The PDK used here is ASAP7 with modified .lib files: the timing, capacitance and power values were changed, while the .lef, .gds and wire RC files are unchanged. All results below are for the modified .lib, and differ from what the original PDK gives.

File: config.mk
export PLATFORM = asap7
export DESIGN_NAME = delay_prog_ctrl_flat
export DESIGN_NICKNAME = d
export VERILOG_FILES = /design/src/rtl/delay_prog_ctrl_pkg.sv /design/src/rtl/delay_prog_ctrl_if.sv /design/src/rtl/delay_prog_ctrl_rr_arb2.sv /design/src/rtl/delay_prog_ctrl.sv /design/src/flat_wrapper.sv
export SDC_FILE = /design/constraint.sdc
export NUM_CORES = 1
export LEC_CHECK = 0
export BUFFER_PORTS_ARGS = -buffer_cell BUFx2_ASAP7_75t_R
export CAP_MARGIN = 40
export CORE_UTILIZATION = 49
export CORNER = TC
export DETAILED_ROUTE_END_ITERATION = 7
export PLACE_DENSITY = 0.73
export SLEW_MARGIN = 20
export SYNTH_ARGS = -nofsm -noshare
export SYNTH_HDL_FRONTEND = slang
export SYNTH_SLANG_ARGS = --single-unit
export TC_NLDM_LIB_FILES = /design/modified/asap7sc7p5t_AO_RVT_TT_nldm_211120.lib /design/modified/asap7sc7p5t_INVBUF_RVT_TT_nldm_220122.lib /design/modified/asap7sc7p5t_OA_RVT_TT_nldm_211120.lib /design/modified/asap7sc7p5t_SIMPLE_RVT_TT_nldm_211120.lib /design/modified/asap7sc7p5t_SEQ_RVT_TT_nldm_220123.lib
File: constraint.sdc
# times in ps, capacitances in fF
create_clock -name clk -period 390 [get_ports clk]
set_input_delay 39 -clock clk [delete_from_list [all_inputs] [get_ports clk]]
set_output_delay 39 -clock clk [all_outputs]
set_load 0.5 [all_outputs]
File: src/rtl/delay_prog_ctrl_pkg.sv
// Shared types and defaults for the PCM delay-line programming controller.
//   state_e : controller FSM states (also exported on the debug state output)
//   src_e   : requester identity; its encoding is also the bit index used in the
//             arbiter request/grant vectors (bit 0 = host, bit 1 = calibration)
package delay_ctrl_pkg;

  localparam int D_DEPTH_DEF = 3;  // delay value width (taps 0..2**D_DEPTH-1)
  localparam int SETTLE_DEF  = 8;  // mute cycles after a new tap takes effect

  typedef enum logic [1:0] {
    IDLE  = 2'd0,
    PROG  = 2'd1,
    FLUSH = 2'd2,
    DONE  = 2'd3
  } state_e;

  typedef enum logic {
    SRC_HOST = 1'b0,
    SRC_CAL  = 1'b1
  } src_e;

endpackage

File: src/rtl/delay_prog_ctrl_if.sv
// Bundle between the requesters (host register path, auto-calibration) and the
// delay-line programming controller, plus the delay-line side outputs.
//
// Handshake: a requester raises x_req with x_delay stable and holds both until
// it sees the one-cycle x_ack pulse; it must drop x_req at the clock edge that
// ends the ack cycle. A request still high after that edge is a new request.
//
//   master : requester / environment side (drives h_req/h_delay/c_req/c_delay)
//   slave  : controller side (drives acks, delay-line strobe/value, mute, status)
interface delay_prog_ctrl_if
  import delay_ctrl_pkg::*;
#(
  parameter int D_DEPTH = D_DEPTH_DEF
);
  logic               h_req;
  logic [D_DEPTH-1:0] h_delay;
  logic               h_ack;
  logic               c_req;
  logic [D_DEPTH-1:0] c_delay;
  logic               c_ack;
  logic               prog_ctl_;   // active-low program strobe
  logic [D_DEPTH-1:0] prog_delay;
  logic               mute;
  logic               busy;
  logic [D_DEPTH-1:0] cur_delay;
  state_e             dbg_state;   // controller FSM state, for observation only

  modport master (
    output h_req, h_delay, c_req, c_delay,
    input  h_ack, c_ack, prog_ctl_, prog_delay, mute, busy, cur_delay, dbg_state
  );

  modport slave (
    input  h_req, h_delay, c_req, c_delay,
    output h_ack, c_ack, prog_ctl_, prog_delay, mute, busy, cur_delay, dbg_state
  );
endinterface

File: src/rtl/delay_prog_ctrl_rr_arb2.sv
// Two-way round-robin arbiter, purely combinational.
//   req[1:0]  in  request vector, bit index = src_e encoding
//   last_gnt  in  source granted most recently (register lives in the parent)
//   gnt[1:0]  out one-hot grant, zero when nothing is requested
// A lone request always wins; on a tie the source that did not win last time wins.
module rr_arb2
  import delay_ctrl_pkg::*;
(
  input  logic [1:0] req,
  input  src_e       last_gnt,
  output logic [1:0] gnt
);

  always_comb begin
    gnt = req;
    if (req == 2'b11) begin
      gnt = (last_gnt == SRC_CAL) ? 2'b01 : 2'b10;
    end
  end

endmodule

File: src/rtl/delay_prog_ctrl.sv
// PCM delay-line programming controller.
// Arbitrates host and calibration requests, strobes the new tap into the delay
// line, mutes downstream audio while the tap settles, then acknowledges the
// requester once the new delay is in effect.
//   clk, rst : single clock, synchronous active-high reset
//   bus      : delay_prog_ctrl_if.slave (requests/acks, prog_ctl_/prog_delay,
//              mute, busy, cur_delay, dbg_state); all outputs are registered
// Parameters: D_DEPTH delay width, SETTLE mute cycles (must be >= 1).
module delay_prog_ctrl
  import delay_ctrl_pkg::*;
#(
  parameter int D_DEPTH = D_DEPTH_DEF,
  parameter int SETTLE  = SETTLE_DEF
)(
  input  logic               clk,
  input  logic               rst,
  delay_prog_ctrl_if.slave   bus
);

  localparam int CW = $clog2(SETTLE + 1);

  state_e             state_q,      state_d;
  src_e               sel_src_q,    sel_src_d;
  src_e               last_gnt_q,   last_gnt_d;
  logic [D_DEPTH-1:0] sel_delay_q,  sel_delay_d;
  logic [CW-1:0]      cnt_q,        cnt_d;
  logic               prog_ctl_n_q, prog_ctl_n_d;
  logic [D_DEPTH-1:0] prog_delay_q, prog_delay_d;
  logic               mute_q,       mute_d;
  logic               h_ack_q,      h_ack_d;
  logic               c_ack_q,      c_ack_d;
  logic               busy_q,       busy_d;
  logic [D_DEPTH-1:0] cur_delay_q,  cur_delay_d;

  logic [1:0]         gnt;
  src_e               win_src;
  logic [D_DEPTH-1:0] win_delay;

  rr_arb2 u_arb (
    .req      ({bus.c_req, bus.h_req}),
    .last_gnt (last_gnt_q),
    .gnt      (gnt)
  );

  assign win_src   = gnt[SRC_CAL] ? SRC_CAL : SRC_HOST;
  assign win_delay = gnt[SRC_CAL] ? bus.c_delay : bus.h_delay;

  always_comb begin
    state_d      = state_q;
    sel_src_d    = sel_src_q;
    last_gnt_d   = last_gnt_q;
    sel_delay_d  = sel_delay_q;
    cnt_d        = cnt_q;
    prog_ctl_n_d = prog_ctl_n_q;
    prog_delay_d = prog_delay_q;
    mute_d       = mute_q;
    busy_d       = busy_q;
    cur_delay_d  = cur_delay_q;
    h_ack_d      = 1'b0;
    c_ack_d      = 1'b0;

    case (state_q)
      IDLE: begin
        if (|gnt) begin
          sel_src_d   = win_src;
          sel_delay_d = win_delay;
          busy_d      = 1'b1;
          if (win_delay == cur_delay_q) begin
            // Tap already in place: acknowledge without touching the line.
            state_d = DONE;
            h_ack_d = (win_src == SRC_HOST);
            c_ack_d = (win_src == SRC_CAL);
          end else begin
            // Strobe and value are registered, so they are loaded on the edge
            // entering PROG and are visible for exactly the PROG cycle.
            state_d      = PROG;
            prog_ctl_n_d = 1'b0;
            prog_delay_d = win_delay;
          end
        end
      end
      PROG: begin
        // The line captures prog_delay on this edge, so the new tap is current now.
        state_d      = FLUSH;
        prog_ctl_n_d = 1'b1;
        cur_delay_d  = sel_delay_q;
        cnt_d        = CW'(SETTLE - 1);
        mute_d       = 1'b1;
      end
      FLUSH: begin
        if (cnt_q == '0) begin
          state_d = DONE;
          mute_d  = 1'b0;
          h_ack_d = (sel_src_q == SRC_HOST);
          c_ack_d = (sel_src_q == SRC_CAL);
        end else begin
          cnt_d = cnt_q - 1'b1;
        end
      end
      DONE: begin
        state_d    = IDLE;
        busy_d     = 1'b0;
        last_gnt_d = sel_src_q;
      end
      default: state_d = IDLE;
    endcase
  end

  always_ff @(posedge clk) begin
    if (rst) begin
      state_q      <= IDLE;
      sel_src_q    <= SRC_HOST;
      last_gnt_q   <= SRC_CAL;   // host wins the first tie
      sel_delay_q  <= '0;
      cnt_q        <= '0;
      prog_ctl_n_q <= 1'b1;
      prog_delay_q <= '0;
      mute_q       <= 1'b0;
      h_ack_q      <= 1'b0;
      c_ack_q      <= 1'b0;
      busy_q       <= 1'b0;
      cur_delay_q  <= '0;
    end else begin
      state_q      <= state_d;
      sel_src_q    <= sel_src_d;
      last_gnt_q   <= last_gnt_d;
      sel_delay_q  <= sel_delay_d;
      cnt_q        <= cnt_d;
      prog_ctl_n_q <= prog_ctl_n_d;
      prog_delay_q <= prog_delay_d;
      mute_q       <= mute_d;
      h_ack_q      <= h_ack_d;
      c_ack_q      <= c_ack_d;
      busy_q       <= busy_d;
      cur_delay_q  <= cur_delay_d;
    end
  end

  assign bus.h_ack      = h_ack_q;
  assign bus.c_ack      = c_ack_q;
  assign bus.prog_ctl_  = prog_ctl_n_q;
  assign bus.prog_delay = prog_delay_q;
  assign bus.mute       = mute_q;
  assign bus.busy       = busy_q;
  assign bus.cur_delay  = cur_delay_q;
  assign bus.dbg_state  = state_q;

endmodule

File: src/flat_wrapper.sv
// flat-port wrapper written by rule: the top's interface ports become plain ports
module delay_prog_ctrl_flat import delay_ctrl_pkg::*;
#(
  parameter int D_DEPTH = D_DEPTH_DEF,
  parameter int SETTLE  = SETTLE_DEF
)
  (clk, rst, bus_h_req, bus_h_delay, bus_c_req, bus_c_delay, bus_h_ack, bus_c_ack, bus_prog_ctl_, bus_prog_delay, bus_mute, bus_busy, bus_cur_delay, bus_dbg_state);
  delay_prog_ctrl_if #(.D_DEPTH(D_DEPTH)) bus_i ();
  input  logic clk;
  input  logic rst;
  input wire logic [$bits(bus_i.h_req)-1:0] bus_h_req;
  input wire logic [$bits(bus_i.h_delay)-1:0] bus_h_delay;
  input wire logic [$bits(bus_i.c_req)-1:0] bus_c_req;
  input wire logic [$bits(bus_i.c_delay)-1:0] bus_c_delay;
  output wire logic [$bits(bus_i.h_ack)-1:0] bus_h_ack;
  output wire logic [$bits(bus_i.c_ack)-1:0] bus_c_ack;
  output wire logic [$bits(bus_i.prog_ctl_)-1:0] bus_prog_ctl_;
  output wire logic [$bits(bus_i.prog_delay)-1:0] bus_prog_delay;
  output wire logic [$bits(bus_i.mute)-1:0] bus_mute;
  output wire logic [$bits(bus_i.busy)-1:0] bus_busy;
  output wire logic [$bits(bus_i.cur_delay)-1:0] bus_cur_delay;
  output wire logic [$bits(bus_i.dbg_state)-1:0] bus_dbg_state;
  assign bus_i.h_req = bus_h_req;
  assign bus_i.h_delay = bus_h_delay;
  assign bus_i.c_req = bus_c_req;
  assign bus_i.c_delay = bus_c_delay;
  assign bus_h_ack = bus_i.h_ack;
  assign bus_c_ack = bus_i.c_ack;
  assign bus_prog_ctl_ = bus_i.prog_ctl_;
  assign bus_prog_delay = bus_i.prog_delay;
  assign bus_mute = bus_i.mute;
  assign bus_busy = bus_i.busy;
  assign bus_cur_delay = bus_i.cur_delay;
  assign bus_dbg_state = bus_i.dbg_state;
  delay_prog_ctrl #(.D_DEPTH(D_DEPTH), .SETTLE(SETTLE)) u_core (.clk(clk), .rst(rst), .bus(bus_i));
endmodule
File: asap7_excerpts/config.mk
# Excerpt of asap7/config.mk
# A value set with ?= is a default, which the design's own settings replace.
export DONT_USE_CELLS          = *x1p*_ASAP7* *xp*_ASAP7*
export DONT_USE_CELLS          += SDF* ICG*
export MIN_ROUTING_LAYER       ?= M2
export MIN_CLK_ROUTING_LAYER   ?= M4
export MAX_ROUTING_LAYER       ?= M7
File: asap7_excerpts/tech.lef
# Excerpt of asap7/lef/asap7_tech_1x_201209.lef
LAYER M2
  TYPE ROUTING ;
  DIRECTION HORIZONTAL ;
  WIDTH 0.018 ;
  PITCH 0.045 0.036 ;
END M2
LAYER M3
  TYPE ROUTING ;
  DIRECTION VERTICAL ;
  PITCH 0.036 ;
  WIDTH 0.018 ;
END M3
LAYER M4
  TYPE ROUTING ;
  DIRECTION HORIZONTAL ;
  PITCH 0.048 ;
  WIDTH 0.024 ;
END M4
LAYER M5
  TYPE ROUTING ;
  DIRECTION VERTICAL ;
  PITCH 0.048 ;
  WIDTH 0.024 ;
END M5
LAYER M6
  TYPE ROUTING ;
  DIRECTION HORIZONTAL ;
  PITCH 0.064 ;
  WIDTH 0.032 ;
END M6
LAYER M7
  TYPE ROUTING ;
  DIRECTION VERTICAL ;
  PITCH 0.064 ;
  WIDTH 0.032 ;
  TYPE ROUTING ;
  DIRECTION VERTICAL ;
END M7
# Excerpt of asap7/lef/asap7sc7p5t_28_R_1x_220121a.lef
SITE asap7sc7p5t
  CLASS CORE ;
  SIZE 0.054 BY 0.270 ;
END asap7sc7p5t
File: asap7_excerpts/setRC.tcl
# Excerpt of asap7/setRC.tcl
# kohm/um and fF/um, for estimates until the routed wires are extracted.
set_layer_rc -layer M2 -resistance 4.62311E-02 -capacitance 1.84542E-01
set_layer_rc -layer M3 -resistance 3.63251E-02 -capacitance 1.53955E-01
set_layer_rc -layer M4 -resistance 2.03083E-02 -capacitance 1.89434E-01
set_layer_rc -layer M5 -resistance 1.93005E-02 -capacitance 1.71593E-01
set_layer_rc -layer M6 -resistance 1.18619E-02 -capacitance 1.76146E-01
set_layer_rc -layer M7 -resistance 1.25311E-02 -capacitance 1.47030E-01
set_wire_rc -signal -resistance 3.23151E-02 -capacitance 1.73323E-01
set_wire_rc -clock -resistance 5.13971E-02 -capacitance 1.44549E-01
File: asap7_excerpts/modified/cells.lib
/* Modified .lib (not the original ASAP7 values) */
/* Excerpt of the modified library that the flow read. It holds, for a selection of cell families,
   the type with the most total area after synthesis (run 1). It also covers part of the worst setup
   path after synthesis (run 1). Delay tables are given for some arcs of that path, cut to the rows
   and columns near its slews and loads. Of an arc's conditions, only those that set its delay on
   the path are kept. Further tables are examples, with their first few index points only. All files
   have the units and conditions of the first. Everything else is left out. */
/* /design/modified/asap7sc7p5t_AO_RVT_TT_nldm_211120.lib (modified) */
library (asap7sc7p5t_AO_RVT_TT_nldm_211120) {
  delay_model : table_lookup;
  capacitive_load_unit (1,ff);
  leakage_power_unit : "1pW";
  time_unit : "1ps";
  voltage_unit : "1V";
  input_threshold_pct_fall : 50;
  input_threshold_pct_rise : 50;
  nom_voltage : 0.7;
  output_threshold_pct_fall : 50;
  output_threshold_pct_rise : 50;
  slew_lower_threshold_pct_fall : 10;
  slew_lower_threshold_pct_rise : 10;
  slew_upper_threshold_pct_fall : 90;
  slew_upper_threshold_pct_rise : 90;
  lu_table_template (delay_template_7x7_x1) {
    variable_1 : input_net_transition;
    variable_2 : total_output_net_capacitance;
  }
  cell (AO21x1_ASAP7_75t_R) {
    area : 0.08748;
    pin (Y) {
      direction : output;
      function : "(A1 * A2) + (B)";
      max_capacitance : 46.08;
      timing () {
        related_pin : "B";
        timing_sense : positive_unate;
        timing_type : combinational;
        when : "(!A1 * A2)";
        cell_fall (delay_template_7x7_x1) {
          index_1 ("5, 10, 20");
          index_2 ("1.44, 2.88");
          values ( \
            "42.9502, 52.4302", \
            "45.1978, 54.6721", \
            "49.7675, 59.2574" \
          );
        }
      }
    }
    pin (A1) {
      direction : input;
      capacitance : 0.467061;
    }
    pin (A2) {
      direction : input;
      capacitance : 0.478817;
    }
    pin (B) {
      direction : input;
      capacitance : 0.479419;
    }
  }
  cell (AOI211x1_ASAP7_75t_R) {
    area : 0.17496;
    leakage_power () {
      value : 70.0977;
    }
    pin (Y) {
      direction : output;
      function : "(!A1 * !B * !C) + (!A2 * !B * !C)";
      max_capacitance : 46.08;
    }
    pin (A1) {
      direction : input;
      capacitance : 0.689936;
    }
    pin (A2) {
      direction : input;
      capacitance : 0.760249;
    }
    pin (B) {
      direction : input;
      capacitance : 0.739764;
    }
    pin (C) {
      direction : input;
      capacitance : 0.80992;
    }
  }
}
/* /design/modified/asap7sc7p5t_INVBUF_RVT_TT_nldm_220122.lib (modified) */
library (asap7sc7p5t_INVBUF_RVT_TT_nldm_211120) {
  lu_table_template (delay_template_7x7_x1) {
    variable_1 : input_net_transition;
    variable_2 : total_output_net_capacitance;
  }
  power_lut_template (power_template_7x7_x1) {
    variable_1 : input_transition_time;
    variable_2 : total_output_net_capacitance;
  }
  cell (BUFx2_ASAP7_75t_R) {
    area : 0.0729;
    leakage_power () {
      value : 190.996;
    }
    pin (Y) {
      direction : output;
      function : "A";
      max_capacitance : 92.16;
      timing () {
        related_pin : "A";
        timing_sense : positive_unate;
        timing_type : combinational;
        cell_rise (delay_template_7x7_x1) {
          index_1 ("5, 10");
          index_2 ("1.44, 2.88");
          values ( \
            "23.9947, 28.6926", \
            "26.5135, 31.1126" \
          );
        }
      }
      internal_power () {
        related_pin : "A";
        rise_power (power_template_7x7_x1) {
          index_1 ("5, 10");
          index_2 ("1.44, 2.88, 5.76");
          values ( \
            "0.137296, 0.143862, 0.149791", \
            "0.134417, 0.140438, 0.147152" \
          );
        }
      }
    }
    pin (A) {
      direction : input;
      capacitance : 0.384681;
    }
  }
  cell (INVx1_ASAP7_75t_R) {
    area : 0.04374;
    leakage_power () {
      value : 56.2747;
    }
    pin (Y) {
      direction : output;
      function : "!A";
      max_capacitance : 46.08;
      timing () {
        related_pin : "A";
        timing_sense : negative_unate;
        timing_type : combinational;
        cell_rise (delay_template_7x7_x1) {
          index_1 ("5, 10");
          index_2 ("0.72, 1.44");
          values ( \
            "11.1205, 15.8444", \
            "14.006, 18.7016" \
          );
        }
      }
    }
    pin (A) {
      direction : input;
      capacitance : 0.452547;
    }
  }
}
/* /design/modified/asap7sc7p5t_OA_RVT_TT_nldm_211120.lib (modified) */
library (asap7sc7p5t_OA_RVT_TT_nldm_211120) {
  lu_table_template (delay_template_7x7_x1) {
    variable_1 : input_net_transition;
    variable_2 : total_output_net_capacitance;
  }
  power_lut_template (power_template_7x7_x1) {
    variable_1 : input_transition_time;
    variable_2 : total_output_net_capacitance;
  }
  cell (OA211x2_ASAP7_75t_R) {
    area : 0.11664;
    leakage_power () {
      value : 182.213;
    }
    pin (Y) {
      direction : output;
      function : "(A1 * B * C) + (A2 * B * C)";
      max_capacitance : 92.16;
      timing () {
        related_pin : "A1";
        timing_sense : positive_unate;
        timing_type : combinational;
        cell_fall (delay_template_7x7_x1) {
          index_1 ("20, 40, 80");
          index_2 ("1.44, 2.88");
          values ( \
            "43.3529, 48.2148", \
            "49.4631, 54.2618", \
            "59.5277, 64.6002" \
          );
        }
      }
      internal_power () {
        related_pin : "C";
        when : "(!A1 * A2 * B)";
        rise_power (power_template_7x7_x1) {
          index_1 ("5, 10, 20");
          index_2 ("1.44, 2.88, 5.76");
          values ( \
            "0.200696, 0.207288, 0.215711", \
            "0.198594, 0.205335, 0.214336", \
            "0.197097, 0.203321, 0.211781" \
          );
        }
      }
    }
    pin (A1) {
      direction : input;
      capacitance : 0.361188;
    }
    pin (A2) {
      direction : input;
      capacitance : 0.382512;
    }
    pin (B) {
      direction : input;
      capacitance : 0.291421;
    }
    pin (C) {
      direction : input;
      capacitance : 0.299296;
    }
  }
  cell (OA21x2_ASAP7_75t_R) {
    area : 0.10206;
    pin (Y) {
      direction : output;
      function : "(A1 * B) + (A2 * B)";
      max_capacitance : 92.16;
      timing () {
        related_pin : "A2";
        timing_sense : positive_unate;
        timing_type : combinational;
        cell_rise (delay_template_7x7_x1) {
          index_1 ("10, 20");
          index_2 ("1.44, 2.88");
          values ( \
            "27.0094, 31.5282", \
            "30.8502, 35.4103" \
          );
        }
      }
    }
    pin (A1) {
      direction : input;
      capacitance : 0.410466;
    }
    pin (A2) {
      direction : input;
      capacitance : 0.432819;
    }
    pin (B) {
      direction : input;
      capacitance : 0.423764;
    }
  }
}
/* /design/modified/asap7sc7p5t_SIMPLE_RVT_TT_nldm_211120.lib (modified) */
library (asap7sc7p5t_SIMPLE_RVT_TT_nldm_211120) {
  lu_table_template (delay_template_7x7_x1) {
    variable_1 : input_net_transition;
    variable_2 : total_output_net_capacitance;
  }
  cell (AND3x1_ASAP7_75t_R) {
    area : 0.08748;
    leakage_power () {
      value : 137.034;
    }
    pin (Y) {
      direction : output;
      function : "(A * B * C)";
      max_capacitance : 46.08;
    }
    pin (A) {
      direction : input;
      capacitance : 0.572062;
    }
    pin (B) {
      direction : input;
      capacitance : 0.536425;
    }
    pin (C) {
      direction : input;
      capacitance : 0.535721;
    }
  }
  cell (AND5x1_ASAP7_75t_R) {
    area : 0.11664;
    pin (Y) {
      direction : output;
      function : "(A * B * C * D * E)";
      max_capacitance : 368.64;
      timing () {
        related_pin : "C";
        timing_sense : positive_unate;
        timing_type : combinational;
        cell_rise (delay_template_7x7_x1) {
          index_1 ("20, 40");
          index_2 ("5.76, 11.52");
          values ( \
            "67.6794, 93.3332", \
            "71.6094, 97.2873" \
          );
        }
      }
    }
    pin (A) {
      direction : input;
      capacitance : 0.49999;
    }
    pin (B) {
      direction : input;
      capacitance : 0.453632;
    }
    pin (C) {
      direction : input;
      capacitance : 0.452732;
    }
    pin (D) {
      direction : input;
      capacitance : 0.454128;
    }
    pin (E) {
      direction : input;
      capacitance : 0.489873;
    }
  }
  cell (NAND2x1_ASAP7_75t_R) {
    area : 0.08748;
    leakage_power () {
      value : 95.7973;
    }
    pin (Y) {
      direction : output;
      function : "(!A) + (!B)";
      max_capacitance : 46.08;
      timing () {
        related_pin : "A";
        timing_sense : negative_unate;
        timing_type : combinational;
        cell_rise (delay_template_7x7_x1) {
          index_1 ("5, 10");
          index_2 ("0.72, 1.44, 2.88");
          values ( \
            "13.6978, 17.6105, 25.2421", \
            "15.9621, 20.0033, 27.6094" \
          );
        }
      }
    }
    pin (A) {
      direction : input;
      capacitance : 0.712932;
    }
    pin (B) {
      direction : input;
      capacitance : 0.713038;
    }
  }
  cell (NOR2x1_ASAP7_75t_R) {
    area : 0.08748;
    leakage_power () {
      value : 73.0359;
    }
    pin (Y) {
      direction : output;
      function : "(!A * !B)";
      max_capacitance : 46.08;
      timing () {
        related_pin : "A";
        timing_sense : negative_unate;
        timing_type : combinational;
        cell_rise (delay_template_7x7_x1) {
          index_1 ("5, 10");
          index_2 ("0.72, 1.44, 2.88");
          values ( \
            "15.5735, 20.2814, 29.5559", \
            "18.0966, 22.8416, 32.1643" \
          );
        }
      }
    }
    pin (A) {
      direction : input;
      capacitance : 0.981333;
    }
    pin (B) {
      direction : input;
      capacitance : 0.996836;
    }
  }
  cell (OR3x1_ASAP7_75t_R) {
    area : 0.08748;
    leakage_power () {
      value : 125.459;
    }
    pin (Y) {
      direction : output;
      function : "(A) + (B) + (C)";
      max_capacitance : 46.08;
      timing () {
        related_pin : "A";
        timing_sense : positive_unate;
        timing_type : combinational;
        cell_rise (delay_template_7x7_x1) {
          index_1 ("5, 10");
          index_2 ("0.72, 1.44");
          values ( \
            "14.236, 17.5105", \
            "16.029, 19.2973" \
          );
        }
      }
    }
    pin (A) {
      direction : input;
      capacitance : 0.419971;
    }
    pin (B) {
      direction : input;
      capacitance : 0.392674;
    }
    pin (C) {
      direction : input;
      capacitance : 0.392877;
    }
  }
  cell (XNOR2x1_ASAP7_75t_R) {
    area : 0.17496;
    leakage_power () {
      value : 188.202;
    }
    pin (Y) {
      direction : output;
      function : "(A * B) + (!A * !B)";
      max_capacitance : 46.08;
    }
    pin (A) {
      direction : input;
      capacitance : 1.58034;
    }
    pin (B) {
      direction : input;
      capacitance : 1.577;
    }
  }
  cell (XNOR2x2_ASAP7_75t_R) {
    area : 0.16038;
    pin (Y) {
      direction : output;
      function : "(A * B) + (!A * !B)";
      max_capacitance : 92.16;
      timing () {
        related_pin : "B";
        timing_sense : negative_unate;
        timing_type : combinational;
        when : "!A";
        cell_rise (delay_template_7x7_x1) {
          index_1 ("20, 40");
          index_2 ("2.88, 5.76");
          values ( \
            "44.3137, 51.7051", \
            "50.3946, 57.7829" \
          );
        }
      }
    }
    pin (A) {
      direction : input;
      capacitance : 1.01156;
    }
    pin (B) {
      direction : input;
      capacitance : 0.977962;
    }
  }
}
/* /design/modified/asap7sc7p5t_SEQ_RVT_TT_nldm_220123.lib (modified) */
library (asap7sc7p5t_SEQ_RVT_TT_nldm_220123) {
  lu_table_template (delay_template_7x7) {
    variable_1 : input_net_transition;
    variable_2 : total_output_net_capacitance;
  }
  power_lut_template (passive_power_template_7x1) {
    variable_1 : input_transition_time;
  }
  cell (DFFHQNx1_ASAP7_75t_R) {
    area : 0.2916;
    leakage_power () {
      value : 174.6;
    }
    pin (QN) {
      direction : output;
      function : "IQN";
      max_capacitance : 46.08;
      timing () {
        related_pin : "CLK";
        timing_sense : non_unate;
        timing_type : rising_edge;
        cell_fall (delay_template_7x7) {
          index_1 ("5, 10");
          index_2 ("1.44, 2.88, 5.76");
          values ( \
            "49.6165, 57.766, 69.9438", \
            "51.3192, 59.4694, 71.6476" \
          );
        }
      }
    }
    pin (CLK) {
      direction : input;
      capacitance : 0.384536;
      internal_power () {
        when : "(!D * !QN)";
        fall_power (passive_power_template_7x1) {
          index_1 ("5, 10, 20");
          values ( \
            "0.688604, 0.684486, 0.677407" \
          );
        }
      }
    }
    pin (D) {
      direction : input;
      capacitance : 0.452646;
    }
    ff (IQN,IQNN) {
      clocked_on : "CLK";
      next_state : "!D";
    }
  }
}
The following results are with the modified .lib, not the original.
## Word level (Yosys, flattened, before mapping)

Cells that the tools add are included.

- Bitwise gates (word level): 3
- Muxes and demuxes: 25
- Eq/ne operators: 9
- $add $sub $neg: 1
- Reductions and logical operators: 13

Operators by type and width:

| kind | number |
|---|---|
| 2-to-1 mux 1 bit | 11 |
| 2-to-1 mux 2 bit | 5 |
| case mux 1 bit (2 select lines) | 5 |
| AND reduction 2 bit | 5 |
| case mux 2 bit (4 select lines) | 1 |
| case mux 4 bit (2 select lines) | 1 |
| == test 2 bit (second input constant) | 3 |
| AND reduction 3 bit | 2 |
| nonzero test 2 bit | 3 |
| zero test 4 bit | 1 |
| 2-to-1 mux 4 bit | 1 |
| != test 2 x 1 -> 1 bit (second input constant) | 2 |
| != test 2 bit (second input constant) | 2 |
| subtractor 4 x 1 -> 4 bit (second input constant) | 1 |
| == test 3 bit | 1 |
| 2-to-1 mux 3 bit | 1 |
| NOT 1 bit | 3 |
| == test 2 x 1 -> 1 bit (second input constant) | 1 |
| zero test 2 bit | 1 |
| OR reduction 2 bit | 1 |

- Bits of input ports: 10
- Flip-flop bits (word level): 22
- Output and inout port bits: 13
- Word-level logic and storage cells: 63

## Depth between registers and ports, before layout

Gate-level depths: netlist (run 1).

- Depth in word-level cells: 7
- Gate-level depth with buffers: 7

## By module

Synthesis (run 1) repeated with hierarchy kept, for this count alone.

- Cells, all modules: 142
- Area, all modules: 18.429 µm²

By module, submodules not included:

| module | area an instance (µm²) | times used | cells an instance | sequential area each (µm²) |
|---|---|---|---|---|
| delay_prog_ctrl | 18.006 | 1 | 138 | 6.415 |
| rr_arb2 | 0.423 | 1 | 4 | 0.000 |

## Least setup slack after synthesis (run 1)

Ideal clock, no wire load.

- Path type: flip-flop to flip-flop
- Start: reg u_core.last_gnt_q
- End: reg u_core.c_ack_q (netlist: u_core.bus.c_ack)
- Setup time: 18.3 ps
- Setup slack: 75.1 ps
- Stages on the path, launching flop included: 7
- Data required time: 371.7 ps
- Arrival: 296.6 ps
- Cell sequence: DFFHQNx1 -> OA211x2 -> AO21x1 -> XNOR2x2 -> AND5x1 -> OA21x2 -> BUFx2

- Cells in the longest elaborated chain, start to end: 7

Ends and longest elaborated chain:

| what | RTL line | source |
|---|---|---|
| from (decl) | delay_prog_ctrl.sv:24 | `src_e last_gnt_q, last_gnt_d;` |
| from (signal assigned) | delay_prog_ctrl.sv:126 | `last_gnt_q <= last_gnt_d;` |
| 2-to-1 mux 2 bit * | delay_prog_ctrl_rr_arb2.sv:17 | `gnt = (last_gnt == SRC_CAL) ? 2'b01 : 2'b10;` |
| 2-to-1 mux 2 bit * | delay_prog_ctrl_rr_arb2.sv:16 | `if (req == 2'b11) begin` |
| 2-to-1 mux 3 bit | delay_prog_ctrl.sv:46 | `assign win_delay = gnt[SRC_CAL] ? bus.c_delay : bus.h_delay;` |
| == test 3 bit | delay_prog_ctrl.sv:68 | `if (win_delay == cur_delay_q) begin` |
| 2-to-1 mux 1 bit | delay_prog_ctrl.sv:68 |  |
| 2-to-1 mux 1 bit * | delay_prog_ctrl.sv:64 | `if (\|gnt) begin` |
| case mux 1 bit (2 select lines) * | delay_prog_ctrl.sv:62 | `case (state_q)` |
| to (signal assigned) | delay_prog_ctrl.sv:133 | `c_ack_q <= c_ack_d;` |
| to (decl) | delay_prog_ctrl.sv:31 | `logic c_ack_q, c_ack_d;` |

Every way passes the cells marked *; elsewhere a longest branch is shown, timed or not.
A chain may end at the register's enable or synchronous reset.

## Worst setup path after layout (run 1)

- Start: reg u_core.last_gnt_q
- End: reg u_core.prog_delay_q[1] (netlist: u_core.bus.prog_delay[1])

- Cells in the longest elaborated chain, start to end: 6

Ends and longest elaborated chain:

| what | RTL line | source |
|---|---|---|
| 2-to-1 mux 2 bit * | delay_prog_ctrl_rr_arb2.sv:17 |  |
| 2-to-1 mux 2 bit * | delay_prog_ctrl_rr_arb2.sv:16 |  |
| 2-to-1 mux 3 bit | delay_prog_ctrl.sv:46 |  |
| == test 3 bit | delay_prog_ctrl.sv:68 |  |
| NOT 1 bit (no source line) | -- |  |
| AND reduction 3 bit (no source line) | -- |  |
| to (signal assigned) | delay_prog_ctrl.sv:130 | `prog_delay_q <= prog_delay_d;` |
| to (decl) | delay_prog_ctrl.sv:28 | `logic [D_DEPTH-1:0] prog_delay_q, prog_delay_d;` |

Marks and branches as above.

## Cells and area after synthesis (run 1), for the excerpt's cell types

Cells by type:

| cell type | number | total area (µm²) |
|---|---|---|
| DFFHQNx1 | 22 | 6.415 |
| OA211x2 | 8 | 0.933 |
| OA21x2 | 9 | 0.919 |
| BUFx2 | 12 | 0.875 |
| INVx1 | 18 | 0.787 |
| AOI211x1 | 4 | 0.700 |
| NOR2x1 | 7 | 0.612 |
| AND3x1 | 6 | 0.525 |
| NAND2x1 | 6 | 0.525 |
| AO21x1 | 4 | 0.350 |
| XNOR2x1 | 2 | 0.350 |
| XNOR2x2 | 2 | 0.321 |
| AND5x1 | 2 | 0.233 |
| OR3x1 | 2 | 0.175 |
| types not in the excerpt (14) | 23 | 2.931 |
| all cells | 127 | 16.650 |

## Worst setup path after synthesis (run 1), arc by arc

Ideal clock, no wire load.

- Path type: flip-flop to flip-flop
- Clock arrival at the launching flip-flop: 0.0 ps

Arcs:

| cell type | timing arc | edge in and out | input slew (ps) | fanout | load capacitance (fF) | cell delay (ps) |
|---|---|---|---|---|---|---|
| DFFHQNx1 | CLK->QN | rise->fall | 0.0 | 6 | 2.72 | 55.2 |
| OA211x2 | A1->Y | fall->fall | 33.2 | 1 | 0.48 | 44.2 |
| AO21x1 | B->Y | fall->fall | 15.1 | 2 | 1.86 | 50.3 |
| XNOR2x2 | B->Y | fall->rise | 31.2 | 5 | 4.38 | 51.6 |
| AND5x1 | C->Y | rise->rise | 31.1 | 1 | 0.43 | 46.1 |
| OA21x2 | A2->Y | rise->rise | 16.2 | 1 | 0.38 | 26.1 |
| BUFx2 | A->Y | rise->rise | 9.6 | 1 | 0.45 | 23.2 |

- Arrival: 296.6 ps
- Data required time: 371.7 ps
- Setup slack: 75.1 ps

The following results are with the modified .lib, not the original.
==> summary by stage, run 1 <==
Floorplanning
The core region is 32.8 µm². The floorplan step defined a die boundary enclosing 61.3 µm². The initial utilization of the core area, before any placement, comes to 0.508. The die is 7.83 µm wide.

The die height is 7.83 µm. In this run the count of I/O pins placed on the die edge is 23. The floorplan has 21 rows.

Clock network
The maximum count of clock buffers along a single path is 2. The clock reaches the later pin of the worst-skew pair after 63 ps. The buffer cell driving the clock tree root is BUFx2_ASAP7_75t_R. The number of sinks handled by clock tree synthesis is 22.

The number of clock buffers inserted by TritonCTS is 3. CTS built an H-tree with a depth of 1. The post-CTS clock slew at the launch and capture registers of the worst setup and hold paths is 44 ps. In this run, post-CTS hold repair placed 0 buffers.

Once the clock tree was built, the setup fixing pass inserted 0 buffers. Once the clock tree was built, the resizer swapped 0 gates to a different size. TritonCTS built the clock tree.

Synthesis
The synthesized instance count is 127. The number of nets in the synthesized netlist is 137. The synthesized area per cell is 0.131 µm².

The xor and xnor fraction of the mapped netlist area is 0.0403. In the synthesized netlist the dominant register cell turns out to be DFFHQNx1_ASAP7_75t_R. The fraction of synthesized cell area taken by the top area cell type is 0.385. The cell taking the most area after synthesis is DFFHQNx1_ASAP7_75t_R.

The fraction of the yosys area taken by sequential cells is 0.385. The warning count from the yosys run is 1. The area fraction in compound gates after synthesis is 0.258. After synthesis, the share of flip-flops with an asynchronous set or reset is 0. The synthesis-stage register bit count is 22. The cell with the most instances after synthesis is DFFHQNx1_ASAP7_75t_R. By area the synthesized netlist is led by DFFHQNx1_ASAP7_75t_R, OA211x2_ASAP7_75t_R, OA21x2_ASAP7_75t_R. Counting instances in the post-synthesis netlist gives the leading cell types as DFFHQNx1_ASAP7_75t_R, INVx1_ASAP7_75t_R, BUFx2_ASAP7_75t_R. Of the total synthesized cell area, the portion taken by AND, OR, NAND and NOR gates is 0.205.

The largest family of logic cells by synthesized area is compound AO/OA/AOI/OAI gates. The cell area that synthesis handed to floorplanning was 16.7 µm². The adder and majority gate portion of the synthesized area is 0. After synthesis, the netlist uses 28 different library cells.

Run status
The run finished with clean final reports.

Place
The HPWL after detailed placement is 213 µm. The count of buffers from port buffering is 22. The global placer's final weighted congestion is 0.468.

Timing analysis after detailed placement gives a worst setup slack of 61.9 ps. The placed cell area is 18.6 µm².

Global routing
The M2 routing resource usage after global routing is 0.141. The layer flagged by global routing as most heavily used is M2. The via count of the first global-routing pass is 1065.

The aggregate global routing overflow is 0. The global-route track usage on M4 is 0.0174. The global-route wire length before repair is 470 µm. The largest net degree at the start of global routing is 15. Across every metal layer, demand over resource in global routing totals 0.0609. For this run, global-route usage on M3 was measured as 0.114.

Finish
The share of layout cells above drive strength 1 is 0.411. For this run, the share of the core covered by cells in the final layout is 0.578. In the final design database the tool counted 152 nets.

The area overhead of the layout relative to synthesis is 13.8%. The diode insertion count for antenna repair is 0. The final instance area is 18.9 µm².

Hold path
The worst hold path begins at rst. The cell depth of the worst hold path is 2. The class of the most critical hold timing path is input port to flip-flop.

For hold timing, the worst endpoint is u_core.bus.mute$_SDFFE_PP0P_.

STA
The final max-slew violation count is 0. Adding up every negative setup slack in the final design gives 0 ps. The final worst slack is 69.7 ps. The count of final setup violators is 0. The transition time at the pin with the least slew margin is 103 ps. The smallest clock period supported by the final layout is computed as 320 ps. The part of the cycle the worst path needs is 0.821. The final count of hold timing violations is 0. The worst slew margin relative to its limit is 0.677. Clock skew on the completed layout was measured at 5.06 ps. Setup repair after global routing left no endpoint under its margin.

The maximum operating frequency is 3120 MHz.

Critical path
The number of cells on the worst reg-to-reg path is 5. Along the worst path, the maximum fanout reaches 6. At the worst endpoint, the arrival time is 371 ps. The signal on the critical path passes through OA211x2 > AO21x2 > XNOR2x1 > AO31x2 > AOI221x1. The largest individual stage delay along the critical path comes from the cell DFFHQNx1_ASAP7_75t_R. Broken down by cell family, the worst path's largest delay share belongs to compound AO/OA/AOI/OAI gates. The critical path in this run is classified as flip-flop to flip-flop. The end of the worst register-to-register path is u_core.bus.prog_delay[1]$_SDFFE_PP0P_.

The setup check on the worst reg-to-reg path leaves a slack of 70 ps. STA classifies the critical path endpoint as a flip-flop. At the worst endpoint, the required time is 440 ps. The worst setup path is launched from a flip-flop. The number of buffers and inverters on the critical path is 0. The startpoint identified for the worst register-to-register timing path is u_core.last_gnt_q$_SDFFE_PP1P_. For this run, the slowest stage of the critical path takes 70 ps.

Power and ir drop
The total power divided by cell area is 10800 nW/µm². Summed over all cells, the static leakage comes to 0.0148 µW. The largest voltage drop on the vdd net is 5.52 mV.

Route
The post-route antenna net violation count is 0. The detailed router finished its first iteration with 49 violations. After detailed routing, the number of remaining DRC violations is 0. The average via count per standard cell is 5.99. The final layout contains routed wiring with a total length of 269 µm. Dividing the detail-routed wire length by the instance count gives 1.47 µm.

The total vias in the final route is 1097. For this run, the detailed router's first-pass iteration total came to 2.

Flow run
The tool flagged a number of max-cap violations equal to 0.
[per-layer routing]
layer / wire length, µm / share of wire
M2: 107 / 0.40
M3: 128 / 0.48
M4: 17 / 0.063
M5: 15 / 0.056
M6: 0 / 0
M7: 0 / 0
[stage by stage]
| step | std cells | hold slack [ps] | power, µW |
|---|---|---|---|
| final | 183 | 28.0 | 205 |
| after global routing | 183 | 28.0 | 213 |
| after CTS | 183 | 27.4 | 206 |
| after detailed placement | 179 | 69.8 | 183 |
| after global placement | 179 | 69.6 | 182 |
| after floorplan | 127 | 66.0 | 173 |
[power by group]
group | switching, µW | internal [µW] | total, µW
combinational | 30.8 | 33.2 | 64.1
sequential | 10.5 | 104 | 114
clock | 16.6 | 9.91 | 26.5
[registers in the layout, indices dropped and copies added (netlist names)]
signal                 count
u_core.bus.mute            1
u_core.sel_delay_q         3
u_core.cnt_q               4
u_core.bus.dbg_state       2
u_core.bus.cur_delay       3
u_core.bus.prog_ctl_       1
u_core.bus.c_ack           1
u_core.last_gnt_q          1
u_core.bus.busy            1
u_core.bus.h_ack           1
u_core.bus.prog_delay      3
u_core.sel_src_q           1
[worst register-to-register path: stages, from the launching register on]
cell and delay [ps]:
DFFHQNx1_ASAP7_75t_R 70, OA211x2_ASAP7_75t_R 45, AO21x2_ASAP7_75t_R 56, XNOR2x1_ASAP7_75t_R 45
AO31x2_ASAP7_75t_R 57, AOI221x1_ASAP7_75t_R 33
[placed cells by master (no fill, tap or decap), drive strengths merged]
| master | instances |
|---|---|
| AOI221 | 3 |
| OA21 | 9 |
| OAI21 | 1 |
| OR2 | 1 |
| OR3 | 2 |
| OA211 | 8 |
| AO31 | 1 |
| AO21 | 6 |
| NAND2 | 7 |
| AOI211 | 4 |
| AOI21 | 2 |
| AND3 | 6 |
| AND5 | 2 |
| OR4 | 1 |
| INV | 21 |
| DFFHQN | 22 |
| NAND3 | 1 |
| AND4 | 4 |
| NOR2 | 7 |
| BUF | 26 |
| AND2 | 3 |
| XNOR2 | 4 |
[cells by family (layout without fill, tap and decap cells)]
| family | after synthesis | in the layout |
|---|---|---|
| flops | 22 | 22 |
| compound gates | 34 | 34 |
| xor+xnor | 4 | 4 |
| buf+inv | 33 | 47 |
| simple gates | 34 | 34 |
[final cells by class]
class,count,area (µm²)
Multi-Input combinational cell,72,8.38
Sequential cell,22,6.42
Inverter,21,0.977
Fill cell,190,13.8
Timing Repair Buffer,22,1.60
Tap cell,42,1.22
Clock buffer,4,0.335
[worst max path at each step]
stage                                              start                                     to  slack (ps)  cells after the start
after CTS                 u_core.last_gnt_q$_SDFFE_PP1P_  u_core.bus.prog_delay[1]$_SDFFE_PP0P_          71                      5
final                     u_core.last_gnt_q$_SDFFE_PP1P_  u_core.bus.prog_delay[1]$_SDFFE_PP0P_          70                      5
after detailed placement                       bus_h_req  u_core.bus.prog_delay[1]$_SDFFE_PP0P_          62                      7
after global placement                         bus_h_req  u_core.bus.prog_delay[1]$_SDFFE_PP0P_          67                      7
after global routing      u_core.last_gnt_q$_SDFFE_PP1P_  u_core.bus.prog_delay[1]$_SDFFE_PP0P_          55                      5
after floorplan           u_core.last_gnt_q$_SDFFE_PP1P_            u_core.bus.c_ack$_SDFF_PP0_          75                      6
No activity file was read; power rests on OpenSTA's default activity.
==> run 2: changes to the inputs <==
==> constraint.sdc (replaced) <==
# times in ps, capacitances in fF
create_clock -name clk -period 300 [get_ports clk]
set_input_delay 30 -clock clk [delete_from_list [all_inputs] [get_ports clk]]
set_output_delay 30 -clock clk [all_outputs]
set_load 0.5 [all_outputs]
The following results are with the modified .lib, not the original.
==> summary by stage, run 2 (synthesized netlist as in run 1, its figures left out) <==
Power and ir drop
The portion of total power attributed to combinational logic is 0.344. The largest voltage drop on the vdd net is 7.27 mV. The total power divided by cell area is 13800 nW/µm².

The share of total power dissipated in sequential elements is 0.527. The analysis attributes to cell leakage a power of 0.0175 µW. Of the total power, the share spent switching nets is 0.286.

The sum of internal, switching and leakage power is 280 µW. The share of power burned in the clock network is 0.129. Cell internal power was estimated by the tool at 200 µW. For this design the total switching power over the nets is 80.1 µW.

Critical path
The data arrival at the endpoint of the critical path is 368 ps. The critical setup path kind is flip-flop to flip-flop. The critical path launch point type is a flip-flop.

Together, buffers and inverters on the worst path number 0. The biggest fanout along the worst timing path is 6. The delay of the slowest cell on the worst path is 71 ps.

The capturing element type of the critical path is a flip-flop. The signal on the critical path passes through OA211x2 > AO21x2 > XNOR2x1 > AO31x2 > AOI221x1. The master of the slowest instance on the critical path is DFFHQNx1_ASAP7_75t_R. The data required time of the critical path is 349 ps. The family with the most delay on the worst path is compound AO/OA/AOI/OAI gates.

Hold path
The class of the most critical hold timing path is input port to flip-flop.

Floorplanning
The overall die width is 7.83 µm. During I/O placement, the number of pins put on the boundary was 23. The initial utilization of the core area, before any placement, comes to 0.508.

In this run the vertical extent of the chip is 7.83 µm. The number of placement rows is 21. The core box area is 32.8 µm². The area enclosed by the die boundary is 61.3 µm².

Route
The per-cell routed wire length is 1.55 µm. The post-route antenna net violation count is 0. The detailed-route DRC error count is 0. Dividing the detail-routed via count by the number of cells gives 6.23. The total vias in the final route is 1197.

For this run, the detailed router's first-pass iteration total came to 3. The total detailed-routing wirelength is 297 µm. In this run, the number of DRC markers left after iteration 0 of detailed routing was 43.

Global routing
The largest net degree at the start of global routing is 14. The first global-routing pass estimated 465 µm of wire. The total overflow left after global routing is 0. The all-layer global routing usage is 0.0592. The via count of the first global-routing pass is 1064.

Clock network
Clock-pin slew was measured on the worst setup and hold paths at 46 ps. The CTS tree is done. The clock drives 22 sinks. In this run the number of H-tree levels came out at 1. The number of clock buffers inserted by TritonCTS is 3.

The maximum count of clock buffers along a single path is 2. The later-pin clock latency in the skew report is 65 ps. The buffer cell driving the clock tree root is BUFx2_ASAP7_75t_R. The post-cts repair resize count is 0.

Finish
The register with the highest flop count is u_core.cnt_q. After routing the design area is 20.3 µm². The flip-flop count of the largest register after layout is 4. The library cells used most frequently in the layout, excluding fill and tap cells, are BUFx2_ASAP7_75t_R, DFFHQNx1_ASAP7_75t_R, INVx1_ASAP7_75t_R, OA21x2_ASAP7_75t_R, BUFx6f_ASAP7_75t_R.

Counting the fill cells in the layout gives 183. The post-layout net count is 161. The most common cell after layout, fill and taps aside is BUFx2_ASAP7_75t_R. The share of layout cells above drive strength 1 is 0.447. Relative to the synthesized area, the layout overhead comes to 21.6%.

After the flow finishes, the layout carries non-filler instances totaling 192. At the end of the flow the core is filled with cells to 0.618. The repair_antennas step left the layout with diodes totalling 0.

STA
The final count of hold timing violations is 0. The final max-slew violation count is 0. The part of the cycle the worst path needs is 1.07. The setup clock skew after layout is 5.31 ps. The final worst slack is -19.6 ps. The count of final setup violators is 6.

Timing would allow up to 3130 MHz. Setup repair after global routing could not meet its margin everywhere. The transition time at the pin with the least slew margin is 86.8 ps. The worst slew margin relative to its limit is 0.729. For the finished layout, the period the worst path requires is 320 ps. The final-layout worst hold slack is 17.7 ps.

Place
After detailed placement, the design holds a cell count of 184. In this run the cell area measured after placement is 19.3 µm². The global placer's final weighted congestion is 0.485. The count of buffers from port buffering is 22.

Detailed placement ended at an HPWL of 223 µm.

Run status
The checks that failed: negative setup slack. The run finished, with violations left.

Flow run
Across the run, the number of max-cap violations was 0.
-- run 2: changes by cell type in the layout (fill, tap and decap cells not counted), sizes merged --
cell and change:
BUF +9
-- run 2: what timing repair did --
action / 4_1_cts / 5_1_grt
pin swaps: 3 / 6
setup buffers: 0 / 4
hold buffers: 0 / 0
endpoints found under the setup margin: 4 / 5
-- run 2: per-stage QoR --
step | setup WS [ps] | setup TNS (ps)
floorplan | -14.8 | -23.1
global placement | -9.58 | -31.8
detailed placement | -19.4 | -62.3
CTS | -23.9 | -70.8
global route | -30.8 | -153
finish | -19.6 | -95.2
-- run 2: path summary, 6_finish.rpt --
kind	slack, ps	endpoint	cells after the start	from
max	-20	u_core.bus.prog_delay[0]$_SDFFE_PP0P_	5	u_core.last_gnt_q$_SDFFE_PP1P_
min	18	u_core.bus.mute$_SDFFE_PP0P_	3	rst
max reg2reg	-20	u_core.bus.prog_delay[0]$_SDFFE_PP0P_	5	u_core.last_gnt_q$_SDFFE_PP1P_
min reg2reg	70	u_core.bus.prog_delay[2]$_SDFFE_PP0P_	1	u_core.bus.prog_delay[2]$_SDFFE_PP0P_
-- run 2: power by group through the flow --
stage / Clock [µW] / Sequential [µW] / Combinational, µW
3_5_place_dp: 0 / 153 / 88.9
6_report: 36.1 / 148 / 96.4
4_1_cts: 36.1 / 148 / 89.3
2_1_floorplan: 0 / 148 / 76.4
5_1_grt: 38.8 / 149 / 101
3_3_place_gp: 0 / 152 / 87.8
-- run 2: per-layer routing --
metal  routed length (µm)  track usage  part of all wire  up-vias
M1                      -            -                 -      466
M2                    117        0.135              0.39      651
M3                    147        0.115              0.49       65
M4                     20       0.0194             0.067       15
M5                     12       0.0216             0.040        0
M6                      0            0                 0        0
M7                      0            0                 0        -
-- run 2: final cells by class --
cell class,instances,area (µm²),share of cell area
Sequential cell,22,6.42,0.317
Tap cell,42,1.22,0.0605
Clock buffer,4,0.335,0.0166
Timing Repair Buffer,31,2.92,0.144
Multi-Input combinational cell,72,8.38,0.414
Inverter,21,0.977,0.0482
-- run 2: worst reg2reg max path, stage delays in order (launching register included) --
cell,delay [ps]
DFFHQNx1_ASAP7_75t_R,71
OA211x2_ASAP7_75t_R,46
AO21x2_ASAP7_75t_R,55
XNOR2x1_ASAP7_75t_R,45
AO31x2_ASAP7_75t_R,55
AOI221x1_ASAP7_75t_R,33
